**config.mk**
```make
export PLATFORM = asap7
export DESIGN_NAME = cu_sequencer
export DESIGN_NICKNAME = d
export VERILOG_FILES = /design/src/rtl/cu_pkg.sv /design/src/rtl/cu_class_decode.sv /design/src/rtl/cu_sequencer.sv
export SDC_FILE = /design/constraint.sdc
export NUM_CORES = 1
export LEC_CHECK = 0
export BUFFER_PORTS_ARGS = -buffer_cell BUFx2_ASAP7_75t_R
export CAP_MARGIN = 25
export CORE_MARGIN = 2.5
export CORE_UTILIZATION = 44
export CORNER = TC
export CTS_CLUSTER_DIAMETER = 15
export DETAILED_ROUTE_END_ITERATION = 7
export GPL_TIMING_DRIVEN = 0
export HOLD_SLACK_MARGIN = 12.0
export PLACE_DENSITY = 0.95
export RECOVER_POWER = 50
export SLEW_MARGIN = 20
export SYNTH_ARGS = -nofsm -noshare
export SYNTH_HDL_FRONTEND = slang
export SYNTH_SLANG_ARGS = --single-unit
```
**constraint.sdc**
```tcl
# times in ps, capacitances in fF
create_clock -name clock -period 683 [get_ports clock]
set_clock_uncertainty 5 [all_clocks]
set_input_delay 68.3 -clock clock [delete_from_list [all_inputs] [get_ports clock]]
set_output_delay 68.3 -clock clock [all_outputs]
set_load 2 [all_outputs]
```
**src/rtl/cu_pkg.sv**
```systemverilog
// Shared encodings for the control-unit slice: sequencer states, instruction
// classes and the datapath control-word field map.
package cu_pkg;

  typedef enum logic [3:0] {
    ST_FETCH = 4'b0000,
    ST_EX0   = 4'b0001,
    ST_EX1   = 4'b0010,
    ST_EX2   = 4'b0011
  } state_e;

  typedef enum logic [1:0] {
    CLS_ALU    = 2'd0,
    CLS_BRANCH = 2'd1,
    CLS_MEM    = 2'd2,
    CLS_IMM    = 2'd3
  } class_e;

  // Control-word field offsets (LSB of each field).
  localparam int CW_PC_FS       = 0;
  localparam int CW_PC_SEL      = 2;
  localparam int CW_DATA_TRI    = 3;
  localparam int CW_ADD_TRI     = 5;
  localparam int CW_SIZE        = 6;
  localparam int CW_STATUS_LOAD = 8;
  localparam int CW_IR_LOAD     = 9;
  localparam int CW_MEM_WE      = 10;
  localparam int CW_B_SEL       = 11;
  localparam int CW_MEM_CS      = 12;
  localparam int CW_C0          = 14;
  localparam int CW_W_REG       = 15;
  localparam int CW_DA          = 16;
  localparam int CW_SB          = 21;
  localparam int CW_SA          = 26;
  localparam int CW_FS          = 31;
  localparam int CW_MAP_W       = 36;

  // Fetch word: memory selected, address from PC.
  localparam logic [CW_MAP_W-1:0] FETCH_CW =
    (36'd1 << CW_MEM_CS) | (36'd1 << CW_ADD_TRI) | (36'd1 << CW_PC_SEL);

  // Added once the fetch completes: load IR and advance PC.
  localparam logic [CW_MAP_W-1:0] FETCH_READY_CW =
    (36'd1 << CW_IR_LOAD) | (36'd1 << CW_PC_FS);

  // Fields suppressed while a memory access stalls: no PC update, no writeback.
  localparam logic [CW_MAP_W-1:0] STALL_CLR_CW =
    (36'd3 << CW_PC_FS) | (36'd1 << CW_W_REG) | (36'd1 << CW_STATUS_LOAD);

endpackage

```
**src/rtl/cu_class_decode.sv**
```systemverilog
// Instruction class decode from IR[28:25]; earlier rules take priority.
module cu_class_decode
  import cu_pkg::*;
(
  input  logic [3:0] i_op,
  output logic [1:0] o_class
);

  // NOTE: a priority if/else chain ending in an unconditional else assigns
  // o_class on every path, so no latch is inferred.
  always_comb begin
    if (i_op[3:1] == 3'b101)
      o_class = CLS_BRANCH;
    else if (i_op[3:1] == 3'b100)
      o_class = CLS_IMM;
    else if (i_op[2] && !i_op[0])
      o_class = CLS_MEM;
    else
      o_class = CLS_ALU;
  end

endmodule

```
**src/rtl/cu_sequencer.sv**
```systemverilog
// Control-unit sequencer: owns the FETCH/EX state, muxes sub-unit control words
// and next-state proposals, and bounds execute length with a watchdog.
module cu_sequencer
  import cu_pkg::*;
#(
  parameter int CUL    = 36,
  parameter int MAX_EX = 8
) (
  input  logic         clock,
  input  logic         reset_n,
  input  logic [31:0]  IR,
  input  logic         mem_ready,
  input  logic [3:0]   alu_status,
  input  logic [3:0]   ns_branch,
  input  logic [3:0]   ns_alu,
  input  logic [3:0]   ns_mem,
  input  logic [3:0]   ns_imm,
  input  logic [CUL:0] cw_branch,
  input  logic [CUL:0] cw_alu,
  input  logic [CUL:0] cw_mem,
  input  logic [CUL:0] cw_imm,
  output logic [3:0]   state,
  output logic [CUL:0] controlWord,
  output logic [3:0]   status,
  output logic [15:0]  retired,
  output logic         fault
);

  localparam int                CW_W    = CUL + 1;
  localparam int                CNT_W   = $clog2(MAX_EX) + 1;
  localparam logic [CNT_W-1:0]  WD_LAST = CNT_W'(MAX_EX - 1);

  state_e           r_state;
  logic [3:0]       r_status;
  logic [15:0]      r_retired;
  logic             r_fault;
  logic [CNT_W-1:0] r_ex_cnt;

  logic [1:0]       w_class_raw;
  class_e           w_class;
  logic [CUL:0]     w_cw_sel;
  logic [3:0]       w_ns_sel;
  logic             w_stall;
  logic [CUL:0]     w_cw;
  logic             w_unused_ir;

  assign w_unused_ir = ^{IR[31:29], IR[24:0]};

  cu_class_decode u_class_decode (
    .i_op    (IR[28:25]),
    .o_class (w_class_raw)
  );

  assign w_class = class_e'(w_class_raw);

  always_comb begin
    w_cw_sel = cw_alu;
    w_ns_sel = ns_alu;
    case (w_class)
      CLS_BRANCH: begin w_cw_sel = cw_branch; w_ns_sel = ns_branch; end
      CLS_MEM:    begin w_cw_sel = cw_mem;    w_ns_sel = ns_mem;    end
      CLS_IMM:    begin w_cw_sel = cw_imm;    w_ns_sel = ns_imm;    end
      default:    begin w_cw_sel = cw_alu;    w_ns_sel = ns_alu;    end
    endcase
  end

  assign w_stall = (r_state != ST_FETCH) && (w_class == CLS_MEM) && !mem_ready;

  always_comb begin
    w_cw = w_cw_sel;
    if (r_state == ST_FETCH) begin
      w_cw = CW_W'(FETCH_CW);
      if (mem_ready) w_cw = w_cw | CW_W'(FETCH_READY_CW);
    end else if (w_stall) begin
      w_cw = cw_mem & ~CW_W'(STALL_CLR_CW);
    end
  end

  // NOTE: all state below updates with non-blocking assignments so every
  // register samples the pre-edge values of the others.
  always_ff @(posedge clock or negedge reset_n) begin
    if (!reset_n) begin
      r_state   <= ST_FETCH;
      r_status  <= '0;
      r_retired <= '0;
      r_fault   <= 1'b0;
      r_ex_cnt  <= '0;
    end else begin
      if (w_cw[CW_STATUS_LOAD]) r_status <= alu_status;
      case (r_state)
        ST_FETCH: begin
          if (mem_ready) begin
            r_state  <= ST_EX0;
            r_ex_cnt <= '0;
          end
        end
        default: begin
          if (!w_stall) begin
            if (w_ns_sel > ST_EX2) begin
              r_state <= ST_FETCH;
              r_fault <= 1'b1;
            end else if (w_ns_sel == ST_FETCH) begin
              r_state   <= ST_FETCH;
              r_retired <= r_retired + 16'd1;
            end else if (r_ex_cnt == WD_LAST) begin
              // Execute budget exhausted without completing: abort.
              r_state <= ST_FETCH;
              r_fault <= 1'b1;
            end else begin
              r_state  <= state_e'(w_ns_sel);
              r_ex_cnt <= r_ex_cnt + CNT_W'(1);
            end
          end
        end
      endcase
    end
  end

  assign state       = r_state;
  assign controlWord = w_cw;
  assign status      = r_status;
  assign retired     = r_retired;
  assign fault       = r_fault;

endmodule
```
After elaboration in Yosys (flattened, before gate mapping)
Cells that the tools add are included.
Cells by class
  bitwise operators: 3
  eq/ne operators: 12
  $lt $le $gt $ge: 1
  $add $sub $neg: 2
  mux-type cells: 23
  reductions and logical operators: 13
Operator list (count)
  $pmux W37 S3: 1
  $mux W37: 2
  $mux W4: 12
  $add A16 B1 Y16 const B: 1
  $pmux W4 S3: 1
  $mux W10: 1
  $ne A2 B2 Y1 const B: 5
  $logic_not A4 Y1: 2
  $reduce_and A4 Y1: 2
  $eq A3 B3 Y1 const B: 2
  $mux W2: 3
  $reduce_and A5 Y1: 1
  $add A4 B1 Y4 const B: 1
  $eq A2 B2 Y1 const B: 2
  $eq A4 B3 Y1 const B: 1
  $gt A4 B2 Y1 const B: 1
  $reduce_bool A4 Y1: 1
  $logic_and A1 B1 Y1: 3
  $mux W1: 3
  $not A1 Y1: 3
  $eq A2 B1 Y1 const B: 1
  $logic_not A1 Y1: 2
  $ne A2 B1 Y1 const B: 1
  $reduce_and A2 Y1: 1
  $reduce_bool A2 Y1: 1
Storage, ports and cells
  flip-flop bits (word level): 29
  word-level logic and storage cells: 59
  output and inout port bits: 62

Depth between registers and ports, before layout
Gate-level depths: netlist of run 1.
  depth after elaboration: 12
  depth in mapped cells: 9
  mapped depth without buffers: 7

Modules after synthesis
Synthesis of run 1 repeated with hierarchy kept, for this count alone.
Unflattened totals
  cell total of the unflattened synthesis: 409
  area total of the unflattened synthesis: 46.233 µm²
By module, submodules not included
  cu_sequencer: times used 1, sequential area each 10.235 µm², area each 45.825 µm², cells an instance 404
  cu_class_decode: times used 1, sequential area each 0.000 µm², area each 0.408 µm², cells an instance 5

Worst setup path before layout of run 1
No wires, ideal clock.
  path kind: in2reg
  start point: in IR[27]
  end point: reg r_retired[2], in the netlist retired[2]
  data arrival time: 337.4 ps
  cell stages on the path: 9
  setup slack: 313.8 ps
  required time: 651.2 ps
  library setup time: 26.8 ps
  cells stage by stage: BUFx6f > AND2x2 > OA22x2 > OR4x1 > OR3x1 > OR4x2 > BUFx6f > OR3x1 > XNOR2x1
Between the ends
  longest elaborated chain between the ends: 9
  elaborated cells on any way between the ends: 17
  classes of those cells: order compare (1); eq/ne (5); mux (4); bitwise (2); reduce/logical (5)
Ends and longest elaborated chain
  start, declared: RTL line cu_sequencer.sv:11  | input logic [31:0] IR,
  $logic_and A1 B1 Y1: RTL line cu_class_decode.sv:16  | else if (i_op[2] && !i_op[0])
  $mux W2: RTL line cu_class_decode.sv:16
  $mux W2: RTL line cu_class_decode.sv:14  | else if (i_op[3:1] == 3'b100)
  $mux W2 (*): RTL line cu_class_decode.sv:12  | if (i_op[3:1] == 3'b101)
  $eq A2 B2 Y1, or another cell as far along: RTL line cu_sequencer.sv:59  | case (w_class)
  $pmux W4 S3 or $logic_and A1 B1 Y1 (tied branches): RTL line cu_sequencer.sv:59, cu_sequencer.sv:67
  $gt A4 B2 Y1 or $logic_and A1 B1 Y1 (tied branches): RTL line cu_sequencer.sv:99, cu_sequencer.sv:67
  $not A1 Y1 (no source line)
  $reduce_and A4 Y1 (no source line) (*)
  end signal, assigned: RTL line cu_sequencer.sv:104  | r_retired <= r_retired + 16'd1;
  end, declared: RTL line cu_sequencer.sv:35  | logic [15:0] r_retired;
Mark *: on every way between the ends. The rest lies on a longest branch, timed or not.
A chain may end at the register's enable or synchronous reset.

Worst setup path in the final report of run 1
  start point: reg r_state[0], in the netlist state[0]
  end point: out controlWord[8]
Between the ends
  longest elaborated chain between the ends: 5
  elaborated cells on any way between the ends: 6
  classes of those cells: mux (2); reduce/logical (4)
Ends and longest elaborated chain
  start, declared: RTL line cu_sequencer.sv:33  | state_e r_state;
  start signal, assigned: RTL line cu_sequencer.sv:110  | r_state <= state_e'(w_ns_sel);
  $reduce_bool A4 Y1: RTL line cu_sequencer.sv:67  | assign w_stall = (r_state != ST_FETCH) && (w_class == CLS_MEM) && !mem_ready;
  $logic_and A1 B1 Y1 (2 in series): RTL line cu_sequencer.sv:67
  $mux W37: RTL line cu_sequencer.sv:74  | end else if (w_stall) begin
  $mux W37 (*): RTL line cu_sequencer.sv:71  | if (r_state == ST_FETCH) begin
  end, declared: RTL line cu_sequencer.sv:23  | output logic [CUL:0] controlWord,
Marks and branches as above.

==> results_dict.tcl, run 1 <==
set metrics [dict create \
    fmax_mhz 2379 \
    start_util 0.4660 \
    dr_wl_m3_um 680 \
    totalWireLength_mm 1.838 \
    finalCriticalPeriod_ps 420.3 \
    stdcell_count 654 \
    drtPass1Iterations 4 \
    nets 792 \
    antenna_left 0 \
    synth_cell_type_count 31 \
    crit_chain "NAND2x1 -> AO21x1 -> AND2x2 -> OA211x2 -> BUFx2 -> BUFx2" \
    cp_slowest_stage_delay_ps 75 \
    setup_viol 0 \
    layout_worst_path_cycle_share 0.6153 \
    port_buffers 233 \
    drc 0 \
    synth_top_flop_cell "DFFASRHQNx1" \
    cp_slowest_cell "DFFASRHQNx1" \
    final_common_cell "BUFx2" \
    h-tree-depth 1 \
    fp.dieH_um 14.36 \
    hold_viol 0 \
    fill_cells 450 \
    cp-startpoint "state[0]" \
    swShare 0.4109 \
    drive_above_1_share 0.5935 \
    cp.buffers_inverters 2 \
    worst_pin_slew_ps 119.0 \
    grt_max_degree 28 \
    hp-class "in -> async" \
    synth_comb_area_leader "compound AO/OA/AOI/OAI gates" \
    fin_tns_setup_ps 0 \
    worstSkewPairLatency_ps 52 \
    power_density_mw_per_mm2 4173 \
    cts_max_path_buffers 2 \
    critPathLaunchType "flop" \
    gp_congestion 0.6132 \
    mappedNetlistArea_um2 38.56 \
    cts_resized 0 \
    cts-hold-fix-buffers 0 \
    syn_inst 324 \
    worst-setup-path-type "reg -> out" \
    synth_xor_area_frac 0.04688 \
    grt_pass1_wl_mm 2.599 \
    status "finished, final reports clean" \
    dieArea_um2 206.2 \
    p_clk_frac 0.100 \
    relSlewSlack 0.6282 \
    layout_common_cells "BUFx2, AO32x1, INVx1, AND2x2, AO21x1" \
    cts_tree "done" \
    p_leak_nw 47.02 \
    worst_hold_slack_ps 18.78 \
    area_delta_synth_final_pct 53.20 \
    ys_seq_area_frac 0.2654 \
    power.internal_w 0.0001452 \
    async_reset_ff_frac 1.000 \
    wl_m4_um 436 \
    max-cap-violations 0 \
    cts_buffers 3 \
    placementRows 33 \
    worstPathArrival_ps 347 \
    synth_compound_area_frac 0.3981 \
    yosys_warnings 1 \
    die_x_um 14.36 \
    drv_slew 0 \
    antenna_cells 0 \
    cp_max_fo 9 \
    vias_per_cell 7.182 \
    peakVddDrop_uv 1695 \
    multi_input_area_um2 24.58 \
    grt_pass1_vias 4439 \
    core-area_um2 82.76 \
    cts_sinks 27 \
    hpwl_mm 1.649 \
    cts.clk_slew.worst_paths_ps 44 \
    cpLargestDelayFamily "simple AND/OR/NAND/NOR gates" \
    crit_path_end_kind "primary output" \
    dp_cells 650 \
    ys_ff_latch 27 \
    power_frac_seq 0.253 \
    r2r_start "retired[1]" \
    postCtsSetupBuffers 0 \
    wl_m2_um 438 \
    vias 4697 \
    p_sw_w 0.0001013 \
    synthSimpleGateAreaFrac 0.1924 \
    grt_remaining_overflow 0 \
    synthAdderAreaFrac 0 \
    drt_iter0_markers 92 \
    regArea_um2 10.24 \
    io_pins 265 \
    crit_top_cell "BUFx2" \
    share_comb_of_total_power 0.647 \
    track_usage 0.1009 \
    cts_root_buffer "BUFx2" \
    rsz0062_at_grt "no" \
    syn_area_per_cell_um2 0.1190 \
    cp_data_required_time_ps 610 \
    routedWlPerCell_um 2.810 \
]
final cells by class:
| type | instances | area share |
|---|---|---|
| clock buffers | 4 | 0.007157 |
| flip-flops and latches | 27 | 0.1732 |
| plain buffers | 26 | 0.03455 |
| inverters | 37 | 0.02739 |
| repair buffers | 233 | 0.2875 |
| tie cells | 29 | 0.02147 |
| multi-input cells | 232 | 0.4161 |
| well taps | 66 | 0.03258 |
layer usage:
layer	GRT usage	part of all wire
M2	0.1501	0.24
M3	0.1645	0.37
M4	0.1078	0.24
M5	0.08836	0.15
M6	0	0
M7	0	0
worst register-to-register path, stage delays in order, from the launching register on:
cell and delay (ps):
DFFASRHQNx1 84, OR4x1 53, OR3x1 43, OR5x1 63
OR4x1 51, OR4x1 43, XNOR2x2 30
through the flow:
stage	setup slack (ps)	utilization	cell area (um2)	total power, W
after floorplan	313.8	-	39.75	0.0001629
after global placement	272.6	0.7088	58.66	0.0002212
after detailed placement	267.2	0.7088	58.66	0.0002236
after CTS	266.2	0.7139	59.08	0.0002474
after global routing	252.3	0.7139	59.08	0.0002568
final	262.7	0.7139	59.08	0.0002465
cells by family after synthesis:
kind of cell,Yosys count
AND/OR/NAND/NOR,82
other,2
AO/OA/AOI/OAI,139
buffers and inverters,63
flip-flops,27
XOR/XNOR,11
worst paths after layout:
check | end | slack (ps) | depth (start not counted)
min reg2reg | r_ex_cnt[3] | 52 | 1
min | retired[2] | 19 | 1
max reg2reg | retired[15] | 301 | 6
min in group clock | status[3] | 24 | 2
max in group asynchronous | retired[8] | 622 | 1
max | controlWord[8] | 263 | 6
power groups by stage:
stage / registers [W] / clock network (W) / logic, W
after floorplan: 0.0000626 / 0 / 0.000100
after global placement: 0.0000634 / 0 / 0.000158
after detailed placement: 0.0000638 / 0 / 0.000160
after CTS: 0.0000624 / 0.0000249 / 0.000160
after global routing: 0.0000633 / 0.0000264 / 0.000167
final: 0.0000624 / 0.0000246 / 0.000160
flip-flops by register name, summed over array words and instances, names as in the netlist:
signal	count
state	2
retired	16
status	4
fault	1
r_ex_cnt	4
synth_stat cells (all sizes together) (2+ instances only):
cell type  instances  area, um2
NOR2               7     0.6124
DFFASRHQN         27      10.24
AO221              6     0.8748
OR3               12      1.050
OA211              7     0.8165
AND4               2     0.2041
INV               37      1.618
AO222              2     0.3499
OR2                5     0.4374
XNOR2             11      1.808
NAND2              7     0.6124
OA21              26      2.654
OAI21              6     0.6998
BUF               26      2.041
AO32              52      6.065
AO21              31      2.712
AOI21              4     0.4666
AND3               4     0.3499
AND2              34      2.974
AND5               2     0.2333
OR4                8     0.8311
OA22               2     0.2916
No activity file was read; power rests on OpenSTA's default activity.
==> inputs of run 2 (changes only) <==
Settings changed: CORE_UTILIZATION 44 to 41, PLACE_DENSITY 0.95 to 0.9.
Clock period 683 ps to 400 ps, I/O delays scaled along.
==> run 2 against run 1 <==
Effect of this change:
- sequential share of layout area shrank 0.32 points
- clock power is 71% higher
- non-clock buffer count increased by 13
- sequential power up 71%
- utilization shrank 5.1 points
==> results_dict.tcl, run 2 (synthesis gave the netlist of run 1 again) <==
set metrics [dict create \
    cpLargestDelayFamily "simple AND/OR/NAND/NOR gates" \
    gp_congestion 0.6590 \
    routedWlPerCell_um 2.782 \
    max-cap-violations 0 \
    power_w 0.0004247 \
    hpwl_mm 1.641 \
    cp_slowest_cell "DFFASRHQNx1" \
    cts_root_buffer "BUFx2" \
    dp_slack_ps 12.43 \
    layout_common_cells "BUFx2, AO32x1, INVx1, AND2x2, AO21x1" \
    crit_path_end_kind "flop" \
    core-area_um2 90.83 \
    wl_m4_um 496 \
    crit_top_cell "OR4x1" \
    drv_slew 0 \
    worstPathArrival_ps 422 \
    cts_sinks 27 \
    stdcell_count 671 \
    setup_viol 0 \
    cp-endpoint "retired[15]" \
    nets 805 \
    cp_max_fo 5 \
    worst_pin_slew_ps 83.78 \
    status "finished, final reports clean" \
    final_common_cell "BUFx2" \
    grt_max_degree 20 \
    r2r_end "retired[15]" \
    dieArea_um2 216.0 \
    totalWireLength_mm 1.867 \
    cts_tree "done" \
    cts_buffers 3 \
    cts_max_path_buffers 2 \
    r2r_start "retired[1]" \
    vias_per_cell 7.133 \
    fin_tns_setup_ps 0 \
    area_delta_synth_final_pct 56.11 \
    post-route-util 0.6628 \
    cts.clk_slew.worst_paths_ps 47 \
    largest_register_ffs 16 \
    track_usage 0.09696 \
    fp.dieH_um 14.70 \
    cp_data_required_time_ps 433 \
    drive_above_1_share 0.6040 \
    antenna_left 0 \
    antenna_cells 0 \
    layout_worst_path_cycle_share 0.9716 \
    hold_viol 0 \
    cp.buffers_inverters 0 \
    cp-startpoint "retired[1]" \
    power_density_mw_per_mm2 7055 \
    crit_cells 6 \
    drc 0 \
    h-tree-depth 1 \
    grt_remaining_overflow 0 \
    relSlewSlack 0.7382 \
    drtPass1Iterations 4 \
    worstSkewPairLatency_ps 52 \
    start_util 0.4246 \
    drt_iter0_markers 211 \
    fin_ws_ps 11.36 \
    port_buffers 233 \
    cp_slowest_stage_delay_ps 84 \
    grt_pass1_wl_mm 2.606 \
    fmax_mhz 2573 \
    grt_pass1_vias 4546 \
    crit_chain "OR4x1 -> OR3x1 -> OR5x1 -> OR4x1 -> OR4x1 -> XNOR2x2" \
    r2r_cells 6 \
    placementRows 35 \
    critPathLaunchType "flop" \
    p_leak_nw 47.96 \
    wl_m2_um 439 \
    peakVddDrop_uv 2695 \
    rsz0062_at_grt "no" \
    worst-setup-path-type "reg -> reg" \
    die_x_um 14.70 \
    hp-class "in -> async" \
    io_pins 265 \
    dr_wl_m3_um 704 \
    r2r_slack_ps 11 \
    finalCriticalPeriod_ps 388.6 \
    dp_cells 654 \
    vias 4786 \
]
## run 2: how the worst min path moves through the flow
stage                start          end  slack (ps)
6_report           reset_n    status[0]          20
5_1_grt            reset_n    status[0]          18
4_1_cts          mem_ready  r_ex_cnt[2]          12
3_5_place_dp   r_ex_cnt[3]  r_ex_cnt[3]          54
3_3_place_gp   r_ex_cnt[3]  r_ex_cnt[3]          54
2_1_floorplan      reset_n        fault          14
## run 2: metrics by stage
step | hold WS (ps) | instance area [um2]
after floorplan | 13.84 | 39.75
after global placement | 53.60 | 58.77
after detailed placement | 54.27 | 58.77
after CTS | 12.15 | 59.78
after global routing | 17.81 | 60.20
final | 19.63 | 60.20
## run 2: area by class of cell
type | count | area (um2)
inverter | 37 | 1.618
fill | 490 | 30.63
buffer | 26 | 2.041
timing repair buffer | 246 | 17.93
tie | 29 | 1.268
multi-input combinational | 232 | 24.64
sequential | 27 | 10.24
clock buffer | 4 | 0.4228
tap | 70 | 2.041
## run 2: repair_timing
action	in CTS	in global routing
hold buffers	8	5
endpoints found under the hold margin	31	5
setup buffers	0	0
gates resized for setup	0	1
endpoints found under the setup margin	0	1
## run 2: power breakdown
group	leakage (nW)	internal (W)	total [W]	switching [W]
clock	0.512	0.0000183	0.0000421	0.0000238
combinational	42.9	0.000143	0.000275	0.000133
sequential	4.56	0.0000891	0.000107	0.0000180
total	48.0	0.000250	0.000425	0.000175
## run 2: per-layer routing
metal | up-vias | track usage | part of all wire
M5 | 2 | 0.05793 | 0.12
M4 | 145 | 0.1235 | 0.27
M6 | 2 | 0 | 0
M7 | - | 0 | 0
M1 | 1747 | - | -
M3 | 539 | 0.1658 | 0.38
M2 | 2351 | 0.1420 | 0.24
## run 2: worst register-to-register path, stage delays in order (launching register included)
cell	delay [ps]
DFFASRHQNx1	84
OR4x1	53
OR3x1	43
OR5x1	65
OR4x1	52
OR4x1	43
XNOR2x2	30
==> inputs of run 3 (changes only) <==
Settings changed: CORE_UTILIZATION 41 to 30, CTS_CLUSTER_SIZE from default to 28, PLACE_DENSITY 0.9 to 0.72.
==> run 3 against run 2 <==
Effect of this change:
- count of clock-buffer cells in the layout unchanged
- via count fell by 3.0%
- utilization down 18 points
- critical path depth unchanged
- non-clock buffer count decreased by 8
- critical path type unchanged
- critical endpoint unchanged
==> results_dict.tcl, run 3 (synthesis gave the netlist of run 1 again) <==
set metrics [dict create \
    cts_root_buffer "BUFx4" \
    cts.clk_slew.worst_paths_ps 28 \
    cp_max_fo 5 \
    grt_pass1_vias 4596 \
    h-tree-depth 1 \
    largest_register_ffs 16 \
    cts_buffers 3 \
    drc 0 \
    finalCriticalPeriod_ps 382.7 \
    placementRows 41 \
    worst-setup-path-type "reg -> reg" \
    max-cap-violations 0 \
    fin_tns_setup_ps 0 \
    r2r_start "retired[1]" \
    power.internal_w 0.0002474 \
    worstSkewPairLatency_ps 54 \
    final_cell_area_um2 59.92 \
    cts_max_path_buffers 2 \
    p_clk_frac 0.093 \
    vias 4643 \
    drt_iter0_markers 150 \
    vias_per_cell 6.879 \
    hpwl_mm 1.682 \
    grt_remaining_overflow 0 \
    start_util 0.3087 \
    drv_slew 0 \
    postCtsSetupBuffers 0 \
    dieArea_um2 266.9 \
    status "finished, final reports clean" \
    hold_viol 0 \
    final_common_cell "BUFx2" \
    critPathLaunchType "flop" \
    p_leak_nw 47.33 \
    power_w 0.0004190 \
    crit_path_end_kind "flop" \
    fmax_mhz 2613 \
    layout_worst_path_cycle_share 0.9566 \
    cp-startpoint "retired[1]" \
    antenna_cells 0 \
    grt_pass1_wl_mm 2.677 \
    power_frac_seq 0.256 \
    setup_viol 0 \
    fp.dieH_um 16.34 \
    swShare 0.4095 \
    port_buffers 233 \
    place_area_um2 59.12 \
    power_density_mw_per_mm2 6992 \
    die_x_um 16.34 \
    track_usage 0.08103 \
    layout_common_cells "BUFx2, AO32x1, INVx1, AND2x2, AO21x1" \
    cts_sinks 27 \
    post-route-util 0.4796 \
    cts_tree "done" \
    io_pins 265 \
    cp_data_required_time_ps 434 \
    drive_above_1_share 0.5987 \
    worst_pin_slew_ps 120.4 \
    relSlewSlack 0.6238 \
    p_sw_w 0.0001716 \
    grt_max_degree 28 \
    fill_cells 706 \
    antenna_left 0 \
    share_comb_of_total_power 0.651 \
    hp-class "in -> async" \
    totalWireLength_mm 1.893 \
    routedWlPerCell_um 2.804 \
    gp_congestion 0.6472 \
    peakVddDrop_uv 3721 \
    rsz0062_at_grt "no" \
    drtPass1Iterations 4 \
    area_delta_synth_final_pct 55.39 \
    worstPathArrival_ps 416 \
    core-area_um2 124.9 \
    nets 797 \
]
==> run 3: routing by layer <==
metal / vias to the layer above / track usage / wire length [um]
M1: 1731 / - / -
M2: 2273 / 0.1237 / 511
M3: 492 / 0.1406 / 724
M4: 145 / 0.09553 / 447
M5: 2 / 0.04730 / 208
M6: 0 / 0 / 0
M7: - / 0 / 0
==> run 3: worst paths after layout <==
path                       slack, ps     endpoint  cells past startpoint
max                               17  retired[15]                      6
min                               12    status[1]                      2
max reg2reg                       17  retired[15]                      6
min reg2reg                       53  r_ex_cnt[3]                      1
max in group asynchronous        352  retired[10]                      2
min in group clock                15    status[2]                      3
==> run 3: layout make-up <==
| cell class | count | area (um2) | share of cell area |
|---|---|---|---|
| buffer | 26 | 2.041 | 0.03406 |
| tap | 82 | 2.391 | 0.03990 |
| clock buffer | 4 | 0.3791 | 0.006326 |
| tie | 29 | 1.268 | 0.02117 |
| inverter | 37 | 1.618 | 0.02701 |
| sequential | 27 | 10.24 | 0.1708 |
| multi-input combinational | 232 | 24.64 | 0.4112 |
| timing repair buffer | 238 | 17.35 | 0.2895 |
==> run 3: critical path, stage by stage, from the launching register on <==
cell and delay [ps]:
DFFASRHQNx1 79, OR4x1 52, OR3x1 44, OR5x1 63, OR4x1 51, OR4x1 42
XNOR2x2 30
==> run 3: what timing repair did <==
action                                  in CTS  in global routing
hold buffers                                 5                  0
endpoints found under the hold margin       31                  0
endpoints found under the setup margin       0                  1
gates resized for setup                      0                  1
==> run 3: power groups by stage <==
stage | clock network (W) | registers (W) | logic [W]
floorplan | 0 | 0.000107 | 0.000171
global placement | 0 | 0.000108 | 0.000271
detailed placement | 0 | 0.000109 | 0.000274
CTS | 0.0000401 | 0.000107 | 0.000275
global route | 0.0000422 | 0.000109 | 0.000287
finish | 0.0000388 | 0.000107 | 0.000273
==> run 3: stage by stage <==
step                hold slack [ps]  setup WS (ps)  std cells
floorplan                     13.84          37.62        351
global placement              53.92          11.77        666
detailed placement            53.91          12.52        666
CTS                           12.56          10.33        675
global route                  12.33          7.865        675
finish                        12.48          17.34        675
